File: config.mk
export PLATFORM = ihp-sg13g2
export DESIGN_NAME = single_port_ram
export DESIGN_NICKNAME = d
export VERILOG_FILES = /design/src/rtl/single_port_ram_pkg.sv /design/src/rtl/single_port_ram.sv
export SDC_FILE = /design/constraint.sdc
export NUM_CORES = 1
export LEC_CHECK = 0
export BUFFER_PORTS_ARGS = -buffer_cell sg13g2_buf_2
export CAP_MARGIN = 10
export CORE_ASPECT_RATIO = 1.5
export CORE_MARGIN = 25
export CORE_UTILIZATION = 45
export CTS_CLUSTER_SIZE = 8
export DETAILED_ROUTE_END_ITERATION = 10
export SLEW_MARGIN = 20
export SYNTH_ARGS = -nofsm -noshare
export SYNTH_HDL_FRONTEND = slang
export SYNTH_SLANG_ARGS = --single-unit
File: constraint.sdc
create_clock -name clk -period 2.43 [get_ports clk]
set_input_delay 0.243 -clock clk [delete_from_list [all_inputs] [get_ports clk]]
set_output_delay 0.243 -clock clk [all_outputs]
set_load 0.1 [all_outputs]
File: src/rtl/single_port_ram_pkg.sv
// Shared constants and typedefs for the single-port RAM.
package single_port_ram_pkg;

    localparam int unsigned ADDR_W_DEF = 6;
    localparam int unsigned DATA_W_DEF = 8;
    localparam int unsigned DEPTH_DEF  = 1 << ADDR_W_DEF;

    typedef logic [ADDR_W_DEF-1:0] addr_t;
    typedef logic [DATA_W_DEF-1:0] data_t;

endpackage : single_port_ram_pkg

File: src/rtl/single_port_ram.sv
// Single-port RAM: flop-based storage, combinational read and
// asynchronous clear of every word.
module single_port_ram
    import single_port_ram_pkg::*;
#(
    parameter int unsigned ADDR_W = ADDR_W_DEF,
    parameter int unsigned DATA_W = DATA_W_DEF,
    parameter int unsigned DEPTH  = 1 << ADDR_W
) (
    input  logic              clk,
    input  logic              rst_n,
    input  logic              we,
    input  logic [ADDR_W-1:0] ramaddr,
    input  logic [DATA_W-1:0] ramin,
    output logic [DATA_W-1:0] ramout
);

    logic [DATA_W-1:0] mem_q [DEPTH];
    logic [DATA_W-1:0] mem_d [DEPTH];

    // Next contents: unchanged except the addressed word on a write.
    always_comb begin
        mem_d = mem_q;
        if (we) begin
            mem_d[ramaddr] = ramin;
        end
    end

    // Storage; reset clears the whole array without waiting for clk.
    always_ff @(posedge clk or negedge rst_n) begin
        if (!rst_n) begin
            for (int i = 0; i < int'(DEPTH); i++) begin
                mem_q[i] <= '0;
            end
        end else begin
            mem_q <= mem_d;
        end
    end

    // Read port shows stored contents only, never ramin ahead of the edge.
    assign ramout = mem_q[ramaddr];

endmodule : single_port_ram

== After elaboration in Yosys (flattened, before gate mapping) ==
Cells that the tools add are included.

* Add/subtract/negate cells: 0
* Multipliers: 0
* Div/mod/pow operators: 0
* $lt $le $gt $ge: 2
* Equality and inequality tests: 0
* Shift operators: 0
* Muxes and demuxes: 6
* Bitwise operators: 1
* Reductions and logical operators: 1

{| class="wikitable"
|+ Operator list
! kind !! number
|-
| 512-bit bitwise mux || 1
|-
| 8-bit binary-select mux with 6-bit select || 1
|-
| 8-bit demux with 6-bit select || 1
|-
| 8-bit two-way mux || 3
|-
| 7-bit >= comparator (second input constant) || 1
|-
| 7-bit by 1-bit less-than comparator with 1-bit output (second input constant) || 1
|-
| 6-bit inverter with 7-bit output || 1
|-
| 1-bit logical AND || 1
|}

* Register bits: 512
* Bits in latches: 0
* Bits in writable memories: 0
* Memory bits (read-only): 0
* Input port bits: 17
* Output and inout port bits: 8
* Logic and storage cells: 74
* Memories: 0

== Depth between registers and ports, before layout ==
Gate-level depths: netlist (run 1).

* Depth after elaboration: 6
* Depth in mapped cells: 10
* Depth with buffers taken out: 6

== Worst setup path after synthesis (run 1) ==
Ideal clock, no wire load.

* Path kind: input-to-output
* Start point: in ramaddr[0]
* End point: out ramout[3]
* Arrival time: 1866 ps
* Data required time: 2187 ps
* Slack: 321 ps
* Stages: 8
* Buffers on the path: 4
* Path through: buf_16 buf_16 buf_16 buf_16 mux4_1 mux2_1 a221oi_1 nand4_1

* Cells in the longest elaborated chain, start to end: 4

{| class="wikitable"
|+ Ends and longest elaborated chain
! element !! line !! text
|-
| start, declared || single_port_ram.sv:13 || <nowiki>input logic [ADDR_W-1:0] ramaddr,</nowiki>
|-
| 6-bit inverter with 7-bit output (implied by the code) || single_port_ram.sv:41 || <nowiki>assign ramout = mem_q[ramaddr];</nowiki>
|-
| 8-bit binary-select mux with 6-bit select || single_port_ram.sv:41 ||
|-
| 8-bit two-way mux (implied by the code) (2 in series) || single_port_ram.sv:41 ||
|-
| end, declared || single_port_ram.sv:15 || <nowiki>output logic [DATA_W-1:0] ramout</nowiki>
|}

Every way passes these cells. The select of a mux whose other input is x is not followed.

== Worst setup path after layout (run 1) ==
* Start point: in ramaddr[1]
* End point: out ramout[2]

The elaborated chain is that of the path after synthesis.

==> metrics.csv, run 1 <==
metric;value;unit
area grow syn2layout;8.64;%
worst hold-check path type;in2reg;
grt total ovfl;0;
total CTS buffers;81;
Final HPWL DP;71.4;mm
RSZ-0062 raised after global routing;false;
final worst-path setup slack;0.0785;ns
clock root cell;buf_16;
Register Area;25100;um2
Worst Setup SP;ramaddr[1];
relative slew slack;0.806;
WP data required;2.19;ns
GP Congestion;0.486;
Vias;16000;
Vias/cell;7.87;
Critical Path Start Type;primary input;
Die Span Y;438;um
fin crit share;0.968;
initial antenna violation count;0;
DRT Pass-1 Iters;5;
# setup viols final;0;
Clock Sinks;512;
CP Data Arrival Time;2.11;ns
global-route usage over all layers;0.0924;
HP Start;ramin[1];
# Taps;0;
worst slew pin tran;0.487;ns
worst slack after detailed placement;-0.109;ns
H-tree level count;4;
Cells after Synth;1770;
Leakage;3.52;uW
failing checks;fanout limit;
row cnt;102;
cell taking the most area after synthesis;dfrbpq_1;
min Tclk post-route;2.35;ns
Crit Reg-Reg Startpoint;mem_q[103];
count leader, synth;mux2_1;
register area share after synthesis;0.555;
synthesized area;45200;um2
Most flops, register;mem_q;
Multi-input gate area;16700;um2
CTS hold repair buffers;0;
Largest register FFs;512;
Die X;309;um
Pwr Density;460;nW/um2
DRC errors left;0;
final hold vios;0;
first-pass GRT wire length;139;mm
Crit. End Element;output port;
Syn Nets;1787;
Ant. Diodes;0;
final WL;96.0;mm
Worst-path clk slew;0.02;ns
total power;22600;uW
die area;135000;um2
I/O Buffers;24;
CTS tree;built;
ranking of synthesized cells by area;dfrbpq_1, mux2_1, mux4_1;
ratio of cells with drive above 1 in the final layout;0.0997;
CP Max Fanout;8;
Synth top area share;0.555;
core area;99400;um2
I/O pin count;25;
status;finished, violations left;
unique cell type count in the Yosys netlist;31;
Post-Route Skew;0;ns
final slew viol count;0;
Peak Freq;425;MHz
Post-Syn Area per Cell;25.5;um2
top flop regs;mem_q: 512 flops;
clock latency at the later pin of the worst-skew pair;0.31;ns
ys flop type;dfrbpq_1;
FF+latch count, synth;512;
Max-Cap Viols;0;
critical path type;in2out;
Yosys warning total;1;
NumNets Final;2055;
peak supply drop;6460;uV
Wirelength per Cell;47.2;um
max-fanout violation count;1;
Fillers;5185;
CTS Buffer Depth;3;
initial DRC count;1183;
Starting Density;0.454;
largest net degree at the start of global routing;17;
vias in the first global route;16800;
Post-synth top cells;mux2_1, dfrbpq_1, a22oi_1, buf_4, nor2_1;
Antenna Violating Nets Remaining;0;
power breakdown:
part,internal [uW],switching (uW)
clock network,4840,2500
registers,12900,392
logic,1040,898
total,18800,3790
cell type report:
| cell class | instances | share of cell area |
|---|---|---|
| Sequential cell | 512 | 0.511 |
| Multi-Input combinational cell | 1041 | 0.341 |
| Clock buffer | 81 | 0.0749 |
| Timing Repair Buffer | 397 | 0.0724 |
| Inverter | 5 | 0.000666 |
placed cells by master, fill, tap and decap left out, drive strengths merged, types with 2 or more instances in the layout:
master  count
a221oi     35
or2         2
a22oi      93
mux2      608
o21ai      47
and4        2
nor2       81
nand2b      3
nand4      12
a21o        7
and2       11
buf       478
dfrbpq    512
nor3        2
nand2      20
mux4       49
inv         5
and3        2
nand3      25
nor2b      11
a21oi      30
cells by family (layout without fill, tap and decap cells):
family                 count (synthesis)  count (layout)  share of synthesized area
muxes                                657             657                      0.286
DFF                                  512             512                      0.555
buffers and inverters                217             483                     0.0743
AOI/OAI and AO/OA                    212             212                     0.0510
and+or+nand+nor                      172             172                     0.0336
metal layers:
layer | GRT usage | up-vias | wire length (um) | part of all wire
Metal3 | 0.136 | 505 | 39900 | 0.42
Metal2 | 0.241 | 8043 | 51900 | 0.54
Metal5 | 0.000256 | - | 148 | 0.0015
Metal4 | 0.00237 | 9 | 4090 | 0.043
Metal1 | - | 7470 | - | -
final timing paths:
path	end	slack [ns]	cells after the start
min	mem_q[217]	0.19	2
max in group asynchronous	mem_q[105]	1.31	5
max	ramout[2]	0.08	14
max reg2reg	mem_q[103]	1.95	1
min reg2reg	mem_q[50]	0.31	1
min in group asynchronous	mem_q[186]	0.31	2
worst max-delay path, cell delays in order:
cell and delay [ns]:
buf_4 0.12, buf_8 0.10, buf_4 0.11, buf_1 0.08
nor2_1 0.05, buf_4 0.13, buf_1 0.10, a221oi_1 0.16
a21o_1 0.11, o21ai_1 0.05, a22oi_1 0.27, nand4_1 0.31
buf_2 0.17, buf_16 0.09
what timing repair did:
action / CTS / global route
setup buffers: 0 / 0
resized for setup: 4 / 4
pin swaps: 1 / 1
setup endpoints to repair: 2 / 3
per-stage QoR:
step	instances	setup TNS (ns)	util	hold slack, ns	area, um2
CTS	2036	0	0.494	0.136	49100
detailed placement	1955	-0.202	0.456	0.309	45400
floorplan	1770	0	-	0.297	45200
global placement	1954	0	0.456	0.307	45400
finish	2036	0	0.494	0.186	49100
global route	2036	0	0.494	0.137	49100
Note: power is estimated with default switching activity, not from simulation.
==> inputs of run 2 (changes only) <==
Settings changed: CORE_MARGIN 25 to not set, CORE_UTILIZATION 45 to 30.
==> run 2 against run 1 <==
Against the previous run:
- critical path type unchanged
- via count barely moved
- the run still ends with fanout limit unresolved
- maximum frequency increased by 2.1%
- worst setup slack improved by 0.049 ns
- die area up 33%
- final cell count fell by 0.39%
- worst hold slack improved by 0.012 ns
- largest cell class unchanged
- sequential share of layout area is 0.051 points lower
==> metrics.csv, run 2 (synthesized netlist as in run 1, its figures left out) <==
metric;value;unit;change
critical path type;in2out;;
final slew viol count;0;;unchanged
# setup viols final;0;;unchanged
worst slew pin tran;0.398;ns;-0.0886 ns
I/O Buffers;24;;unchanged
max-fanout violation count;1;;unchanged
Ant. Diodes;0;;unchanged
worst hold-check path type;in2reg;;
final worst-path setup slack;0.127;ns;+0.0486 ns
WP data required;2.19;ns;about the same
Most flops, register;mem_q;;
CP Data Arrival Time;2.06;ns;-0.05 ns
worst slack after detailed placement;-0.0291;ns;+0.0795 ns
Starting Density;0.302;;-0.152
Fillers;9219;;+78%
Peak Freq;434;MHz;+2.1%
Multi-input gate area;16700;um2;about the same
Vias;16000;;+0.025%
CTS Buffer Depth;3;;unchanged
NumNets Final;2047;;-0.39%
initial antenna violation count;0;;unchanged
placed cell area;45300;um2;about the same
# Taps;0;;unchanged
row cnt;125;;+23%
failing checks;fanout limit;;
initial DRC count;1127;;-4.7%
clock latency at the later pin of the worst-skew pair;0.32;ns;about the same
Max-Cap Viols;0;;unchanged
area grow syn2layout;8.75;%;about the same
Leakage;6.63;uW;+88%
Clock Sinks;512;;unchanged
largest net degree at the start of global routing;17;;unchanged
grt total ovfl;0;;unchanged
top flop regs;mem_q: 512 flops;;
final WL;98.1;mm;+2.2%
status;finished, violations left;;
Pwr Density;460;nW/um2;about the same
Critical Path Start Type;primary input;;
Register Area;25100;um2;unchanged
H-tree level count;4;;unchanged
Worst-path clk slew;0.02;ns;about the same
Die X;352;um;+14%
ratio of cells with drive above 1 in the final layout;0.110;;+0.0103
Post-Route Skew;0;ns;unchanged
I/O pin count;25;;unchanged
clock root cell;buf_16;;
peak supply drop;7040;uV;+8.9%
total CTS buffers;81;;unchanged
relative slew slack;0.841;;+0.0353
CTS hold repair buffers;0;;unchanged
die area;179000;um2;+33%
DRT Pass-1 Iters;5;;unchanged
CP Max Fanout;8;;unchanged
Antenna Violating Nets Remaining;0;;unchanged
Largest register FFs;512;;unchanged
design area;49100;um2;about the same
fin crit share;0.948;;-0.0200
setup TNS;0;ns;unchanged
final hold vios;0;;unchanged
Vias/cell;7.90;;+0.42%
Wirelength per Cell;48.4;um;+2.6%
GP Congestion;0.482;;-0.86%
r2r worst-path depth;1;;unchanged
leading cell type in the layout, fill and taps excluded;mux2_1;;
DRC errors left;0;;unchanged
Final HPWL DP;74.8;mm;+4.8%
most frequent cells in the layout;mux2_1, dfrbpq_1, buf_1;;
global-route usage over all layers;0.0703;;-0.0221
CTS tree;built;;
core area;149000;um2;+50%
Crit. End Element;output port;;
hold path cells;2;;unchanged
first-pass GRT wire length;141;mm;+1.6%
Die Span Y;510;um;+16%
min Tclk post-route;2.30;ns;-0.0486 ns
vias in the first global route;16600;;-1.0%
run 2: cell types whose count changed in the layout (fill, tap and decap cells not counted), sizes merged:
| cell | delta |
|---|---|
| buf | -8 |
run 2: final timing paths:
path	endpoint	slack, ns	from
hold / removal	mem_q[253]	0.20	ramin[5]
min in group asynchronous	mem_q[144]	0.31	rst_n
hold reg to reg	mem_q[463]	0.31	mem_q[463]
setup / recovery	ramout[2]	0.13	ramaddr[0]
setup reg to reg	mem_q[143]	1.92	mem_q[143]
max in group asynchronous	mem_q[223]	1.36	rst_n
run 2: critical path, stage by stage:
cell and delay (ns):
buf_2 0.10, buf_8 0.12, buf_8 0.10, buf_2 0.19, buf_1 0.24, mux2_1 0.23, a22oi_1 0.13, o21ai_1 0.09
o21ai_1 0.17, nand4_1 0.18, buf_1 0.14, buf_16 0.10
run 2: power breakdown:
group          internal, uW  total [uW]  switching [uW]
sequential            12900       13300             395
combinational          1040        1950             911
clock                  4840        7360            2520
total                 18800       22600            3820
run 2: area by class of cell:
| type | instances | area share |
|---|---|---|
| sequential | 512 | 0.511 |
| timing repair buffer | 389 | 0.0731 |
| multi-input combinational | 1041 | 0.341 |
| clock buffer | 81 | 0.0748 |
| inverter | 5 | 0.000665 |
run 2: metrics by stage:
step / hold slack [ns] / instances / util / power [uW]
global route: 0.144 / 2028 / 0.329 / 23100
global placement: 0.308 / 1941 / 0.303 / 15200
floorplan: 0.297 / 1770 / - / 14600
detailed placement: 0.309 / 1941 / 0.303 / 15300
CTS: 0.159 / 2022 / 0.328 / 22600
finish: 0.197 / 2028 / 0.329 / 22600
run 2: timing repair:
| item | 4_1_cts | 5_1_grt |
|---|---|---|
| pin swaps | 1 | 7 |
| setup buffers | 0 | 6 |
| setup endpoints to repair | 1 | 2 |
| resized for setup | 4 | 18 |
run 2: metal layers:
layer	wire length, um	GRT usage
Metal2	54500	0.186
Metal3	36900	0.0942
Metal4	6630	0.0104
Metal5	79	0
==> inputs of run 3 (changes only) <==
Settings changed: CORE_MARGIN set to 20.
Clock period 2.43 ns to 2.75 ns, I/O delays scaled along.
==> run 3 against run 2 <==
Against the previous run:
- the flow still finishes with violations (fanout limit)
- sequential power fell by 12%
- clock skew is the same
- via count rose by 0.17%
- critical path type unchanged
- largest power group unchanged
==> metrics.csv, run 3 (synthesized netlist as in run 1, its figures left out) <==
metric;value;unit;change
status;finished, violations left;;
failing checks;fanout limit;;
DRT Pass-1 Iters;5;;unchanged
setup TNS;0;ns;unchanged
Vias/cell;7.99;;+1.1%
final slew viol count;0;;unchanged
# setup viols final;0;;unchanged
Worst-path clk slew;0.02;ns;about the same
slowest CP cell;or4_1;;
top flop regs;mem_q: 512 flops;;
WL Metal2;55.1;mm;+1.1%
peak supply drop;3660;uV;-48%
initial antenna violation count;1;;+1
clock latency at the later pin of the worst-skew pair;0.32;ns;about the same
row cnt;125;;unchanged
Post-Route Skew;0;ns;unchanged
I/O Buffers;24;;unchanged
Clock Sinks;512;;unchanged
die area;184000;um2;+2.4%
Largest register FFs;512;;unchanged
post-CTS setup buffer count;0;;unchanged
Antenna Violating Nets Remaining;0;;unchanged
initial DRC count;1234;;+9.5%
RSZ-0062 raised after global routing;false;;
final worst-path setup slack;0.281;ns;+0.154 ns
final WL;98.5;mm;+0.35%
total power;20000;uW;-12%
grt total ovfl;0;;unchanged
Peak Freq;405;MHz;
leading cell type in the layout, fill and taps excluded;mux2_1;;
CTS tree;built;;
cell mode on critical path;buf_2;;
worst hold-check path type;in2reg;;
slowest stage delay, CP;0.28;ns;+0.04 ns
Max-Cap Viols;0;;unchanged
Pwr Density;409;nW/um2;-11%
fin crit share;0.898;;
Ant. Diodes;0;;unchanged
post-cts resize count;0;;-4
total CTS buffers;81;;unchanged
Vias;16100;;+0.17%
critical path type;in2out;;
relative slew slack;0.752;;-0.0893
Metal3 routed WL;38.0;mm;+2.9%
area grow syn2layout;7.95;%;
crit path cell chain;buf_2 -> buf_2 -> buf_1 -> mux2_1 -> a221oi_1 -> a21oi_1 -> o21ai_1 -> nand3_1 -> or4_1 -> buf_16;;
vias in the first global route;16700;;+0.37%
most frequent cells in the layout;mux2_1, dfrbpq_1, buf_1;;
Die Span Y;515;um;+0.98%
worst slew pin tran;0.622;ns;+0.224 ns
final hold vios;0;;unchanged
Starting Density;0.302;;unchanged
max-fanout violation count;1;;unchanged
NumNets Final;2029;;-0.88%
I/O pin count;25;;unchanged
Most flops, register;mem_q;;
H-tree level count;4;;unchanged
Wirelength per Cell;49.0;um;+1.3%
largest net degree at the start of global routing;17;;unchanged
hold_ws;0.198;ns;+0.000944 ns
CTS Buffer Depth;3;;unchanged
Die X;357;um;+1.4%
clock root cell;buf_16;;
global-route usage over all layers;0.0694;;-0.000870
GP Congestion;0.470;;-2.5%
first-pass GRT wire length;143;mm;+1.2%
Critical Path Start Type;primary input;;
worst slack after detailed placement;0.266;ns;+0.295 ns
Final HPWL DP;74.2;mm;-0.76%
min Tclk post-route;2.47;ns;
core area;149000;um2;unchanged
CP Data Arrival Time;2.19;ns;+0.13 ns
DRC errors left;0;;unchanged
Final Util;0.326;;-0.00243
Leakage;6.64;uW;+0.23%
# Taps;0;;unchanged
Metal4 wire len;5.37;mm;-19%
CP Max Fanout;6;;-2
WP data required;2.48;ns;+0.29 ns
ratio of cells with drive above 1 in the final layout;0.0930;;-0.0169
Fillers;9249;;+0.33%
Crit. End Element;output port;;
CTS hold repair buffers;0;;unchanged
## run 3: changes by cell type in the layout (fill, tap and decap cells not counted)
cell | before | now
buf_4 | 15 | 7
buf_8 | 13 | 5
buf_2 | 78 | 60
a21oi_2 | 2 | 0
a21oi_1 | 28 | 30
buf_1 | 275 | 291
## run 3: worst max-delay path: cells and delay by family
family	cells	cell delay, ns
and+or+nand+nor	2	0.49
muxes	1	0.22
buffers and inverters	4	0.67
AOI/OAI and AO/OA	3	0.51
## run 3: metrics by stage
stage,instances,instance area (um2)
after floorplan,1770,45200
after CTS,2010,48800
after detailed placement,1929,45100
final,2010,48800
after global placement,1929,45100
after global routing,2010,48800
## run 3: final timing paths
path | start | end | slack (ns) | cells after the start
hold reg to reg | mem_q[476] | mem_q[476] | 0.31 | 1
setup reg to reg | mem_q[490] | mem_q[490] | 2.31 | 1
min in group asynchronous | rst_n | mem_q[152] | 0.41 | 2
hold / removal | ramin[1] | mem_q[425] | 0.20 | 2
max in group asynchronous | rst_n | mem_q[363] | 1.53 | 5
setup / recovery | ramaddr[2] | ramout[5] | 0.28 | 10
## run 3: layer usage
| metal | vias up | track usage | share of wire |
|---|---|---|---|
| Metal1 | 7420 | - | - |
| Metal2 | 8095 | 0.190 | 0.56 |
| Metal3 | 538 | 0.0942 | 0.39 |
| Metal4 | 5 | 0.00397 | 0.055 |
| Metal5 | - | 0 | 0.00038 |
## run 3: layout make-up
class	instances	area, um2	share of cell area
multi-input cells	1041	16700	0.343
repair buffers	371	3240	0.0664
clock buffers	81	3670	0.0754
inverters	5	32.7	0.000670
flip-flops and latches	512	25100	0.514
## run 3: power by group
| part | total (uW) | internal [uW] | switching [uW] |
|---|---|---|---|
| combinational | 1720 | 906 | 810 |
| clock | 6510 | 4280 | 2230 |
| sequential | 11700 | 11400 | 339 |
| total | 20000 | 16600 | 3370 |
